File: config.mk
export PLATFORM = asap7
export DESIGN_NAME = traffic_light_fsm
export DESIGN_NICKNAME = d
export VERILOG_FILES = /design/src/rtl/traffic_pkg.sv /design/src/rtl/tl_watchdog.sv /design/src/rtl/traffic_light_fsm.sv
export SDC_FILE = /design/constraint.sdc
export NUM_CORES = 1
export LEC_CHECK = 0
export BUFFER_PORTS_ARGS = -buffer_cell BUFx3_ASAP7_75t_R
export CORE_MARGIN = 1
export CORE_UTILIZATION = 60
export CORNER = WC
export DETAILED_ROUTE_END_ITERATION = 12
export PLACE_DENSITY = 0.81
export SLEW_MARGIN = 40
export SYNTH_ARGS = -nofsm -noshare
export SYNTH_HDL_FRONTEND = slang
export SYNTH_SLANG_ARGS = --single-unit
File: constraint.sdc
# times in ps, capacitances in fF
create_clock -name clk -period 1132 [get_ports clk]
set_clock_uncertainty 15 [all_clocks]
set_input_delay 0 -clock clk [delete_from_list [all_inputs] [get_ports clk]]
set_output_delay 0 -clock clk [all_outputs]
set_load 2 [all_outputs]
File: src/rtl/traffic_pkg.sv
// Shared lamp codes, FSM state encoding and lamp-decode helpers for the
// highway / farm-road intersection sequencer.
package traffic_pkg;

    localparam logic [1:0] LAMP_OFF    = 2'b00;
    localparam logic [1:0] LAMP_RED    = 2'b01;
    localparam logic [1:0] LAMP_YELLOW = 2'b10;
    localparam logic [1:0] LAMP_GREEN  = 2'b11;

    typedef enum logic [2:0] {
        HG    = 3'd0,
        HY    = 3'd1,
        FG    = 3'd2,
        FY    = 3'd3,
        FAULT = 3'd4
    } state_t;

    // Highway lamp shown in a normal (non-fault) state.
    function automatic logic [1:0] hw_lamp(input state_t s);
        case (s)
            HG:      return LAMP_GREEN;
            HY:      return LAMP_YELLOW;
            FG, FY:  return LAMP_RED;
            default: return LAMP_OFF;
        endcase
    endfunction

    // Farm-road lamp shown in a normal (non-fault) state.
    function automatic logic [1:0] fr_lamp(input state_t s);
        case (s)
            HG, HY:  return LAMP_RED;
            FG:      return LAMP_GREEN;
            FY:      return LAMP_YELLOW;
            default: return LAMP_OFF;
        endcase
    endfunction

    // Green phases use the long delay, yellow phases the short one.
    function automatic logic uses_long_timer(input state_t s);
        return (s == HG) || (s == FG);
    endfunction

endpackage

File: src/rtl/tl_watchdog.sv
// Counts cycles spent waiting on the timing counter; flags expiry once the
// count reaches WDOG_CYCLES-1 so the sequencer can fall into FAULT.
module tl_watchdog #(
    parameter int WDOG_CYCLES = 300
) (
    input  logic clk,
    input  logic rst,
    input  logic clear,
    input  logic enable,
    output logic expired
);

    localparam int             WDOG_W = $clog2(WDOG_CYCLES + 1);
    localparam logic [WDOG_W-1:0] WDOG_LAST = WDOG_W'(WDOG_CYCLES - 1);

    logic [WDOG_W-1:0] count_reg;
    logic [WDOG_W-1:0] count_next;

    // Restart on every timer start; otherwise count up while waiting and
    // hold at the last value so the counter can never wrap.
    always_comb begin
        count_next = count_reg;
        if (clear) begin
            count_next = '0;
        end else if (enable && (count_reg != WDOG_LAST)) begin
            count_next = count_reg + 1'b1;
        end
    end

    // Counter register.
    always_ff @(posedge clk) begin
        if (rst) begin
            count_reg <= '0;
        end else begin
            count_reg <= count_next;
        end
    end

    assign expired = enable && (count_reg == WDOG_LAST);

endmodule

File: src/rtl/traffic_light_fsm.sv
// Highway-priority intersection sequencer. Starts the external long/short
// timer on every state entry, advances on its done pulse, and drops into a
// latched flashing-yellow FAULT mode if the timer stops answering.
module traffic_light_fsm
    import traffic_pkg::*;
#(
    parameter int WDOG_CYCLES = 300,
    parameter int BLINK_HALF  = 5
) (
    input  logic       clk,
    input  logic       rst,
    input  logic       car_sensor,
    input  logic       timer_done,
    output logic       start_long,
    output logic       start_short,
    output logic [1:0] hw_light,
    output logic [1:0] fr_light,
    output logic       fault
);

    localparam int                 BLINK_W    = $clog2(BLINK_HALF + 1);
    localparam logic [BLINK_W-1:0] BLINK_LAST = BLINK_W'(BLINK_HALF - 1);

    state_t             state_reg,       state_next;
    logic               waiting_reg,     waiting_next;
    logic               min_done_reg,    min_done_next;
    logic               boot_reg,        boot_next;
    logic               start_long_reg,  start_long_next;
    logic               start_short_reg, start_short_next;
    logic [1:0]         hw_reg,          hw_next;
    logic [1:0]         fr_reg,          fr_next;
    logic               fault_reg,       fault_next;
    logic [BLINK_W-1:0] blink_cnt_reg,   blink_cnt_next;
    logic               blink_on_reg,    blink_on_next;

    logic start_req;
    logic done_ok;
    logic wdog_expired;

    tl_watchdog #(
        .WDOG_CYCLES (WDOG_CYCLES)
    ) u_watchdog (
        .clk     (clk),
        .rst     (rst),
        .clear   (start_req),
        .enable  (waiting_reg),
        .expired (wdog_expired)
    );

    // Next-state, timer-start and lamp decode. Outputs are computed from the
    // next state so the registered lamps and start pulse line up with entry.
    always_comb begin
        state_next       = state_reg;
        waiting_next     = waiting_reg;
        min_done_next    = min_done_reg;
        boot_next        = boot_reg;
        start_long_next  = 1'b0;
        start_short_next = 1'b0;
        hw_next          = hw_reg;
        fr_next          = fr_reg;
        fault_next       = fault_reg;
        blink_cnt_next   = blink_cnt_reg;
        blink_on_next    = blink_on_reg;
        start_req        = 1'b0;
        // Done pulses only count while a timer is actually outstanding.
        done_ok          = timer_done && waiting_reg;

        if ((state_reg != FAULT) && wdog_expired && !timer_done) begin
            state_next     = FAULT;
            waiting_next   = 1'b0;
            fault_next     = 1'b1;
            blink_cnt_next = '0;
            blink_on_next  = 1'b1;
            hw_next        = LAMP_YELLOW;
            fr_next        = LAMP_YELLOW;
        end else begin
            case (state_reg)
                HG: begin
                    if (boot_reg) begin
                        // First cycle out of reset: kick off the highway green.
                        boot_next = 1'b0;
                        start_req = 1'b1;
                    end else if (done_ok) begin
                        waiting_next = 1'b0;
                        if (car_sensor) begin
                            state_next = HY;
                        end else begin
                            min_done_next = 1'b1;
                        end
                    end else if (min_done_reg && car_sensor) begin
                        state_next = HY;
                    end
                end
                HY: begin
                    if (done_ok) begin
                        waiting_next = 1'b0;
                        state_next   = FG;
                    end
                end
                FG: begin
                    // The counter cannot be cancelled, so the car is ignored here.
                    if (done_ok) begin
                        waiting_next = 1'b0;
                        state_next   = FY;
                    end
                end
                FY: begin
                    if (done_ok) begin
                        waiting_next  = 1'b0;
                        min_done_next = 1'b0;
                        state_next    = HG;
                    end
                end
                FAULT: begin
                    // Both roads blink yellow/off together; only reset leaves.
                    if (blink_cnt_reg == BLINK_LAST) begin
                        blink_cnt_next = '0;
                        blink_on_next  = !blink_on_reg;
                        hw_next        = blink_on_reg ? LAMP_OFF : LAMP_YELLOW;
                        fr_next        = blink_on_reg ? LAMP_OFF : LAMP_YELLOW;
                    end else begin
                        blink_cnt_next = blink_cnt_reg + 1'b1;
                    end
                end
                default: begin
                    state_next = FAULT;
                end
            endcase

            if ((state_next != state_reg) && (state_next != FAULT)) begin
                start_req = 1'b1;
            end

            if (state_next != FAULT) begin
                hw_next = hw_lamp(state_next);
                fr_next = fr_lamp(state_next);
            end
        end

        if (start_req) begin
            waiting_next = 1'b1;
            if (uses_long_timer(state_next)) begin
                start_long_next = 1'b1;
            end else begin
                start_short_next = 1'b1;
            end
        end
    end

    // State and output registers.
    always_ff @(posedge clk) begin
        if (rst) begin
            state_reg       <= HG;
            waiting_reg     <= 1'b0;
            min_done_reg    <= 1'b0;
            boot_reg        <= 1'b1;
            start_long_reg  <= 1'b0;
            start_short_reg <= 1'b0;
            hw_reg          <= LAMP_GREEN;
            fr_reg          <= LAMP_RED;
            fault_reg       <= 1'b0;
            blink_cnt_reg   <= '0;
            blink_on_reg    <= 1'b0;
        end else begin
            state_reg       <= state_next;
            waiting_reg     <= waiting_next;
            min_done_reg    <= min_done_next;
            boot_reg        <= boot_next;
            start_long_reg  <= start_long_next;
            start_short_reg <= start_short_next;
            hw_reg          <= hw_next;
            fr_reg          <= fr_next;
            fault_reg       <= fault_next;
            blink_cnt_reg   <= blink_cnt_next;
            blink_on_reg    <= blink_on_next;
        end
    end

    assign start_long  = start_long_reg;
    assign start_short = start_short_reg;
    assign hw_light    = hw_reg;
    assign fr_light    = fr_reg;
    assign fault       = fault_reg;

endmodule

==> out/metrics.yaml, run 1 <==
status:
  run_status: "completed"
logic_synthesis:
  synth_adder_area_share_pct: 0
  syn-num-nets: 160
  synth-xor-area-share_pct: 2.46
  portion_of_the_post_synthesis_area_used_by_sequential_elements_pct: 37.6
  mapped_cells: 156
  synthTopCellsByCount: "26 x DFFHQNx1, 20 x INVx1, 13 x AND3x1"
  yosys_most_used_dff: "DFFHQNx1"
  synth_area_per_cell_um2: 0.129
  share_of_synthesized_registers_carrying_an_async_set_or_reset_pct: 0
  synth.distinct_cells: 34
  mappedNetlistArea_um2: 20.2
  synth_top_area_share_pct: 37.6
  synth_most_common_cell: "DFFHQNx1"
  area_leader_netlist: "DFFHQNx1"
  postSynthRegisterBits: 26
  synth.top_cells.by_area: "DFFHQNx1 38%, AND3x1 5.6%, NAND2x1 4.8%"
  dominant_combinational_cell_family_by_area_after_synthesis: "simple AND/OR/NAND/NOR gates"
  synth_simple_gate_area_share_pct: 30.3
  synth-compound-area-share_pct: 20.7
  ys.warnings.count: 1
routing:
  avgRoutedWirePerCell_um: 1.55
  vias: 1371
  route.detailed.drc: 0
  detailedRoute.firstIterationViolations: 37
  wirelength_um: 326
  drt_pre_antenna_iters: 4
  route.antenna.remaining_nets: 0
  routed_via_density: 6.53
grt:
  grt_start_max_net_pins: 15
  globalRouteOverflowTotal: 0
  grt.total_usage_pct: 7.35
  number_of_global_route_vias_before_repair: 1316
  grt_pass1_wl_um: 570
worst_setup_path:
  largest_delay_share_family_worst_path: "simple AND/OR/NAND/NOR gates"
  worstReg2RegStart: "state_reg[2]"
  worstSetupStartpointType: "flip-flop"
  crit_path_top_delay_cell: "DFFHQNx1"
  crit_path_frequent_cell: "AND3x1"
  worstSetupEndpoint: "u_watchdog.count_reg[4]"
  worstPathRequired_ps: 1173
  worstPathBufferInverterCount: 1
  critical_path.startpoint: "state_reg[2]"
  timing.critical_path.cells: "INVx2 -> NAND2x1 -> AND3x1 -> OA31x2 -> AND3x1"
  critical_path_capture_point_type: "flip-flop"
  worst-setup-path-type: "flip-flop to flip-flop"
  timing.critical_path.fanout_max: 11
  cpPeakStageDelay_ps: 133
  timing.reg2reg.setup_slack_ps: 670
  worst_ep_arrival_time_ps: 503
  reg2reg_to: "u_watchdog.count_reg[4]"
  cp.depth: 5
  ff2ff_path_depth: 5
placement:
  io_buffer_count: 10
  place.detailed.hpwl_um: 245
  placedInstanceArea_um2: 21.4
  place.gp.congestion: 0.470
timing:
  report.final.slew_viol_count: 0
  setup-tns-final_ps: 0
  max_slew_margin_pct: 62.4
  layout_min_cycle_time_ps: 462
  rsz0062_at_grt: "false"
  worst_pin_slew_ps: 120
  hold_slack_ps: 11.5
  hold_violations: 0
  max_clock_freq_ghz: 2.16
  setup_violations: 0
  final_min_period_over_clock_period_pct: 40.8
clocking:
  cts-hold-fix-buffers: 6
  clock_tree.buffer_depth: 2
  cts-root-buf: "BUFx2"
  htreeDepth: 1
  clock_latency_ps: 75
  post-cts-setup-buffers: 0
  tritoncts: "done"
  path_clk_slew_ps: 67
  number_of_clock_sinks: 26
  post_cts_repair_resize_count: 0
  cts-buffers-inserted: 3
layout:
  layout.cell_area.non_filler_um2: 22.2
  largest_register_ffs: 9
  antennaDiodeCount: 0
  multi_input_area_um2: 10.8
  areaGrowthSynthToFinish_pct: 9.90
  layout.area.seq_um2: 7.58
  final_nets: 173
  drive_gt1_share_pct: 31.0
  fillCellCount: 165
  final_core_util_pct: 68.3
power:
  pwr-share-seq_pct: 62.6
  peakVddDrop_mv: 1.28
  power.static_leakage_nw: 297
  switching_share_pct: 23.8
  power.switching_uw: 8.50
  comb_power_share_pct: 10.4
  intPower_uw: 27.0
  power_density_nw_per_um2: 1610
  clock_power_share_pct: 26.9
floorplanning:
  die_h_um: 7.80
  dieArea_um2: 60.8
  start_util_pct: 62.2
  floorplan.rows: 21
  die_width_um: 7.80
  design.core.area_um2: 32.5
  io-pin-count: 11
job:
  number_of_violations_of_the_max_capacitance_limit: 0
hold_path:
  worst_min_delay_path_category: "primary input to flip-flop"
## power groups by stage
stage / Combinational [mW] / Clock [mW] / Sequential, mW
floorplan: 0.00325 / 0 / 0.0230
global placement: 0.00343 / 0 / 0.0233
detailed placement: 0.00345 / 0 / 0.0233
CTS: 0.00371 / 0.00974 / 0.0224
global route: 0.00390 / 0.0103 / 0.0224
finish: 0.00373 / 0.00962 / 0.0224
## tightest hold or removal path, stage by stage
cell,delay [ps]
BUFx2,19
BUFx3,21
INVx1,12
AND5x1,34
OA211x2,47
## placed cells by master (no fill, tap or decap), drive strengths merged, types with 5 or more instances in the layout
cell / Yosys / routed
AND2: 11 / 11
AND3: 13 / 13
AO21: 6 / 6
BUF: 8 / 20
DFFHQN: 26 / 26
INV: 21 / 21
NAND2: 11 / 11
NOR2: 5 / 5
OA21: 7 / 7
OAI21: 5 / 5
OR3: 9 / 9
## per-stage QoR
step / setup WS [ps] / std cells / power, mW
2_1_floorplan: 717 / 156 / 0.0262
6_report: 670 / 210 / 0.0358
4_1_cts: 670 / 210 / 0.0358
5_1_grt: 651 / 210 / 0.0367
3_3_place_gp: 695 / 200 / 0.0267
3_5_place_dp: 680 / 200 / 0.0267
## layer usage
| layer | track usage, % | part of all wire, % | wire length, um | vias to the layer above |
|---|---|---|---|---|
| M1 | - | - | - | 562 |
| M2 | 17.1 | 37 | 121 | 730 |
| M3 | 14.7 | 51 | 165 | 67 |
| M4 | 1.82 | 8.9 | 29 | 12 |
| M5 | 2.18 | 2.5 | 8 | 0 |
| M6 | 0 | 0 | 0 | 0 |
| M7 | 0 | 0 | 0 | - |
## area by class of cell
type / count / share of cell area (%)
multi-input cells: 101 / 48.7
well taps: 42 / 5.52
clock buffers: 4 / 1.51
flip-flops and latches: 26 / 34.2
repair buffers: 16 / 5.92
inverters: 21 / 4.21
## cell families (layout without fill, tap and decap cells)
kind of cell | count (synthesis) | after routing
AOI/OAI and AO/OA | 34 | 34
DFF | 26 | 26
buffers and inverters | 29 | 41
and+or+nand+nor | 64 | 64
xor gates and xnor gates | 3 | 3
## worst min path at each step
stage                     depth (start not counted)        from  slack [ps]            to
final                                             5  car_sensor          11  min_done_reg
after CTS                                         6         rst           8   fr_light[1]
after global placement                            2         rst           6   fr_light[1]
after floorplan                                   1         rst         -24   fr_light[1]
after detailed placement                          2         rst           5   fr_light[1]
after global routing                              5         rst           7   hw_light[0]
No activity file was read; power rests on OpenSTA's default activity.
==> inputs of run 2 (changes only) <==
- CORE_UTILIZATION: 60 -> 53
- PLACE_DENSITY: 0.81 -> 0.76
- clock period: 1132 -> 395 ps (I/O delays scaled with it)
==> run 2 against run 1 <==
Net effect: critical path type unchanged; global-route usage down 0.78 points; largest cell class unchanged; non-clock buffer count up 22; first-iteration DRC count down 51%; combinational power rose to 3.4 times the previous value; fmax up 17%; register-to-register slack worse by 670 ps; flip-flop and latch count unchanged; core utilization down 1.7 points; power rose to 2.9 times the previous value; via count up 10%; critical endpoint is now u_watchdog.count_reg[6]; the flow now finishes with violations (setup timing).
==> out/metrics.yaml, run 2 (synthesis gave the netlist of run 1 again) <==
routing:
  avgRoutedWirePerCell_um: 1.48  # -4.9%
  route.antenna.remaining_nets: 0  # unchanged
  vias: 1509  # +10%
  detailedRoute.firstIterationViolations: 18  # -51%
  route.detailed.drc: 0  # unchanged
  wirelength_um: 347  # +6.4%
  routed_via_density: 6.42  # -1.6%
  drt_pre_antenna_iters: 2  # -2
layout:
  layout.area.seq_um2: 7.58  # unchanged
  fillCellCount: 189  # +15%
  drive_gt1_share_pct: 39.8  # +8.8 points
  largest_register_ffs: 9  # unchanged
  areaGrowthSynthToFinish_pct: 19.7
  final_cell_mix: "27 x BUFx2, 26 x DFFHQNx1, 20 x INVx1"
  final_nets: 196  # +13%
  antennaDiodeCount: 0  # unchanged
  layout.cells.most_common: "BUFx2"
  multi_input_area_um2: 11.0  # +2.2%
  fin_cells: 235  # +12%
power:
  peakVddDrop_mv: 1.81  # +41%
  power_density_nw_per_um2: 4230  # +160%
  total_power_uw: 102  # +190%
  power.static_leakage_nw: 335  # +13%
worst_setup_path:
  worstSetupStartpointType: "flip-flop"
  worst_ep_arrival_time_ps: 446  # -57 ps
  worstPathRequired_ps: 445  # -727 ps
  worst-setup-path-type: "flip-flop to flip-flop"
  critical_path_capture_point_type: "flip-flop"
  timing.critical_path.fanout_max: 4  # -7
clocking:
  htreeDepth: 1  # unchanged
  clock_latency_ps: 77  # about the same
  cts-root-buf: "BUFx2"
  tritoncts: "done"
  cts-buffers-inserted: 3  # unchanged
  path_clk_slew_ps: 71  # +4 ps
  number_of_clock_sinks: 26  # unchanged
  clock_tree.buffer_depth: 2  # unchanged
timing:
  report.final.slew_viol_count: 0  # unchanged
  max_slew_margin_pct: 63.3  # +0.95 points
  postLayoutSetupSlackWorst_ps: -0.838  # -671 ps
  layout_min_cycle_time_ps: 396  # -66.3 ps
  final_min_period_over_clock_period_pct: 100  # +59 points
  setup-tns-final_ps: -0.838  # -0.838 ps
  setup_violations: 1  # +1
  worst_pin_slew_ps: 117  # -3.03 ps
  hold_slack_ps: 3.21  # -8.26 ps
  max_clock_freq_ghz: 2.53  # +17%
  rsz0062_at_grt: "true"
  hold_violations: 0  # unchanged
floorplanning:
  floorplan.rows: 22  # +4.8%
  io-pin-count: 11  # unchanged
  dieArea_um2: 66.7  # +9.7%
  start_util_pct: 55.7  # -6.5 points
  design.core.area_um2: 36.2  # +12%
  die_width_um: 8.17  # +4.8%
  die_h_um: 8.17  # +4.8%
placement:
  place_inst: 221  # +11%
  io_buffer_count: 10  # unchanged
  place_worst_setup_slack_ps: -1.41  # -681 ps
  place.detailed.hpwl_um: 264  # +7.9%
  place.gp.congestion: 0.481  # +2.4%
job:
  number_of_violations_of_the_max_capacitance_limit: 0  # unchanged
status:
  run_status: "complete, but fails checks"
  failing_checks: "setup timing"
grt:
  grt_start_max_net_pins: 16  # +1
  grt.total_usage_pct: 6.57  # -0.78 points
  grt_pass1_wl_um: 574  # +0.70%
  globalRouteOverflowTotal: 0  # unchanged
  number_of_global_route_vias_before_repair: 1388  # +5.5%
hold_path:
  worst_min_delay_path_category: "primary input to flip-flop"
-- run 2: cell types whose count changed in the layout (fill, tap and decap cells not counted) --
cell    before  now
AND3x1      13   12
AND3x2       0    1
BUFx2        9   27
BUFx3       10   13
BUFx4f       1    0
BUFx6f       0    1
INVx3        0    1
OA31x2       2    3
-- run 2: layout make-up --
type                    instances  area share, %
flip-flops and latches         26           31.4
well taps                      44           5.31
clock inverters                 1          0.302
repair buffers                 38           12.6
inverters                      21           3.86
clock buffers                   3          0.906
multi-input cells             102           45.7
-- run 2: critical path, cell delays in order, from the launching register on --
cell and delay (ps):
DFFHQNx1 114, OR5x1 87, OR3x1 55, BUFx3 37, XOR2x2 48, AND2x2 28
-- run 2: metrics by stage --
stage | util, % | area [um2]
after floorplan | - | 20.2
after global placement | 63.1 | 22.9
after detailed placement | 63.1 | 22.9
after CTS | 65.5 | 23.8
after global routing | 66.6 | 24.1
final | 66.6 | 24.1
-- run 2: worst paths after layout --
kind	startpoint	to	slack [ps]	cells after the start
worst min register to register	boot_reg	boot_reg	71	1
worst max-delay path	u_watchdog.count_reg[2]	u_watchdog.count_reg[6]	-0.8	5
worst max register to register	u_watchdog.count_reg[2]	u_watchdog.count_reg[6]	-0.8	5
worst min-delay path	rst	fr_light[1]	3	6
-- run 2: timing repair --
item                                   CTS  global route
setup buffers                            2             2
gates cloned                             0             1
setup endpoints to repair                8            10
endpoints found under the hold margin   12             0
pin swaps                                2            10
hold buffers                             6             0
gates resized for setup                  1             2
-- run 2: report_power, final --
part           switching [mW]  internal, mW  leakage (nW)  total, mW
Clock                  0.0190       0.00712          3.89     0.0261
Sequential           0.000844        0.0625          69.4     0.0634
Combinational         0.00613       0.00619           262     0.0126
-- run 2: routing by layer --
metal | wire length [um] | track usage, % | up-vias
M1 | - | - | 612
M2 | 139 | 14.8 | 799
M3 | 172 | 13.7 | 87
M4 | 26 | 1.49 | 11
M5 | 7 | 1.88 | 0
M6 | 0 | 0 | 0
M7 | 0 | 0 | -
==> inputs of run 3 (changes only) <==
- CELL_PAD_IN_SITES_DETAIL_PLACEMENT: unset -> 2
- CELL_PAD_IN_SITES_GLOBAL_PLACEMENT: unset -> 2
- CORE_UTILIZATION: 53 -> 35
- PLACE_DENSITY: 0.76 -> unset
- PLACE_DENSITY_LB_ADDON: unset -> 0.1
==> run 3 against run 2 <==
Net effect: the run still ends with setup timing unresolved; via count shrank 0.66%; highest routed layer unchanged; non-clock buffer count is 5 higher; largest power group unchanged; worst setup slack got worse by 7.6 ps; largest cell class unchanged; worst hold slack improved by 1.5 ps; fmax shrank 1.9%; first-iteration DRC count shrank 28%; combinational power grew 4%.
==> out/metrics.yaml, run 3 (synthesis gave the netlist of run 1 again) <==
worst_setup_path:
  cpPeakStageDelay_ps: 115  # about the same
  ff2ff_path_depth: 5  # unchanged
  worstPathRequired_ps: 446  # about the same
  worstSetupEndpoint: "u_watchdog.count_reg[8]"
  critical_path_capture_point_type: "flip-flop"
  timing.critical_path.cells: "OR5x1 -> OR3x1 -> OR3x1 -> XNOR2x1 -> AND2x4"
  worstSetupStartpointType: "flip-flop"
  worst_ep_arrival_time_ps: 455  # +9 ps
  critical_path.startpoint: "u_watchdog.count_reg[2]"
  reg2reg_to: "u_watchdog.count_reg[8]"
  crit_path_top_delay_cell: "DFFHQNx1"
  worst-setup-path-type: "flip-flop to flip-flop"
  worstReg2RegStart: "u_watchdog.count_reg[2]"
  timing.reg2reg.setup_slack_ps: -8  # -8 ps
  crit_path_frequent_cell: "OR3x1"
  timing.critical_path.fanout_max: 4  # unchanged
status:
  failing_checks: "setup timing"
  run_status: "complete, but fails checks"
timing:
  hold_violations: 0  # unchanged
  report.final.slew_viol_count: 0  # unchanged
  rsz0062_at_grt: "true"
  setup_violations: 3  # +2
  max_slew_margin_pct: 59.7  # -3.6 points
  setup-tns-final_ps: -13.5  # -12.7 ps
  final_min_period_over_clock_period_pct: 102  # +1.9 points
  max_clock_freq_ghz: 2.48  # -1.9%
  postLayoutSetupSlackWorst_ps: -8.43  # -7.60 ps
  layout_min_cycle_time_ps: 403  # +7.60 ps
  worst_pin_slew_ps: 129  # +11.6 ps
grt:
  grt_start_max_net_pins: 15  # -1
  layer_carrying_the_most_global_route_usage: "M2"
  m3_global_route_usage_pct: 12.6  # -1.1 points
  grt_use_m4_pct: 1.23  # -0.25 points
  globalRouteOverflowTotal: 0  # unchanged
  number_of_global_route_vias_before_repair: 1541  # +11%
  grt_pass1_wl_um: 719  # +25%
  use_m2_pct: 15.4  # +0.56 points
  grt.total_usage_pct: 6.38  # -0.19 points
clocking:
  clock_tree.buffer_depth: 2  # unchanged
  tritoncts: "done"
  path_clk_slew_ps: 71  # about the same
  cts-root-buf: "BUFx2"
  htreeDepth: 1  # unchanged
  number_of_clock_sinks: 26  # unchanged
  cts-buffers-inserted: 3  # unchanged
  clock_latency_ps: 78  # about the same
hold_path:
  worst_min_delay_path_category: "primary input to flip-flop"
  min_path_cells: 6  # unchanged
layout:
  final_cell_mix: "31 x BUFx2, 26 x DFFHQNx1, 20 x INVx1"
  final_nets: 201  # +2.6%
  fillCellCount: 369  # +95%
  layout.cells.most_common: "BUFx2"
  areaGrowthSynthToFinish_pct: 23.4
  multi_input_area_um2: 11.1  # +0.93%
  layout.area.seq_um2: 7.58  # unchanged
  drive_gt1_share_pct: 41.3  # +1.5 points
  largest_register_ffs: 9  # unchanged
  layout.cell_area.non_filler_um2: 24.9  # +3.1%
  antennaDiodeCount: 0  # unchanged
floorplanning:
  dieArea_um2: 92.0  # +38%
  io-pin-count: 11  # unchanged
  die_h_um: 9.59  # +17%
  start_util_pct: 36.6  # -19 points
  design.core.area_um2: 55.1  # +52%
  floorplan.rows: 27  # +23%
  die_width_um: 9.59  # +17%
routing:
  vias: 1499  # -0.66%
  route.antenna.remaining_nets: 0  # unchanged
  detailedRoute.firstIterationViolations: 13  # -5
  drt_pre_antenna_iters: 3  # +1
  avgRoutedWirePerCell_um: 1.77  # +20%
  routed_via_density: 6.00  # -6.6%
  wirelength_um: 442  # +27%
  route.detailed.drc: 0  # unchanged
placement:
  place.gp.congestion: 0.533  # +11%
  io_buffer_count: 10  # unchanged
  placedInstanceArea_um2: 23.4  # +2.6%
  place.detailed.hpwl_um: 339  # +29%
job:
  number_of_violations_of_the_max_capacitance_limit: 0  # unchanged
power:
  peakVddDrop_mv: 0.982  # -46%
  power_density_nw_per_um2: 4230  # +0.11%
  power.static_leakage_nw: 344  # +2.7%
-- run 3: cell types whose count changed in the layout (fill, tap and decap cells not counted), sizes merged --
cell and delta:
BUF +6, INV -1
-- run 3: area by class of cell --
| class | instances | share of cell area (%) |
|---|---|---|
| repair buffers | 43 | 13.5 |
| multi-input cells | 102 | 44.7 |
| clock buffers | 4 | 1.35 |
| well taps | 54 | 6.32 |
| inverters | 21 | 3.75 |
| flip-flops and latches | 26 | 30.4 |
-- run 3: what timing repair did --
item	4_1_cts	5_1_grt
hold buffers	6	0
gates resized for setup	2	4
endpoints found under the hold margin	11	0
pin swaps	5	3
cloned	1	0
setup buffers	4	0
setup endpoints to repair	11	14
-- run 3: per-stage QoR --
| stage | total power [mW] | worst slack (ps) | instances | hold WS, ps | util (%) |
|---|---|---|---|---|---|
| floorplan | 0.0747 | -14.2 | 156 | -23.7 | - |
| detailed placement | 0.0774 | -6.12 | 235 | 7.20 | 42.5 |
| global placement | 0.0773 | -4.34 | 235 | 5.20 | 42.5 |
| finish | 0.105 | -8.43 | 250 | 4.66 | 45.2 |
| CTS | 0.106 | -7.52 | 250 | 0.838 | 45.1 |
| global route | 0.108 | -17.5 | 250 | 2.90 | 45.2 |
-- run 3: how the worst min path moves through the flow --
stage          start           to
3_5_place_dp     rst  fr_light[1]
4_1_cts          rst  fr_light[1]
6_report         rst  fr_light[1]
3_3_place_gp     rst  fr_light[1]
5_1_grt          rst  fr_light[1]
2_1_floorplan    rst  fr_light[1]
-- run 3: worst max-delay path, delay by kind of cell (launching register included) --
family | cells | cell delay [ps]
xor gates and xnor gates | 1 | 26
and+or+nand+nor | 4 | 235
DFF | 1 | 115
-- run 3: routing by layer --
layer | routed length, um | vias to the layer above | part of all wire, %
M1 | - | 621 | -
M2 | 198 | 810 | 45
M3 | 209 | 55 | 47
M4 | 23 | 13 | 5.2
M5 | 11 | 0 | 2.5
M6 | 0 | 0 | 0
M7 | 0 | - | 0
-- run 3: power by group --
part	leakage (nW)	switching, mW	internal, mW
combinational	270	0.00640	0.00645
clock	4.71	0.0191	0.00975
sequential	69.4	0.000840	0.0625
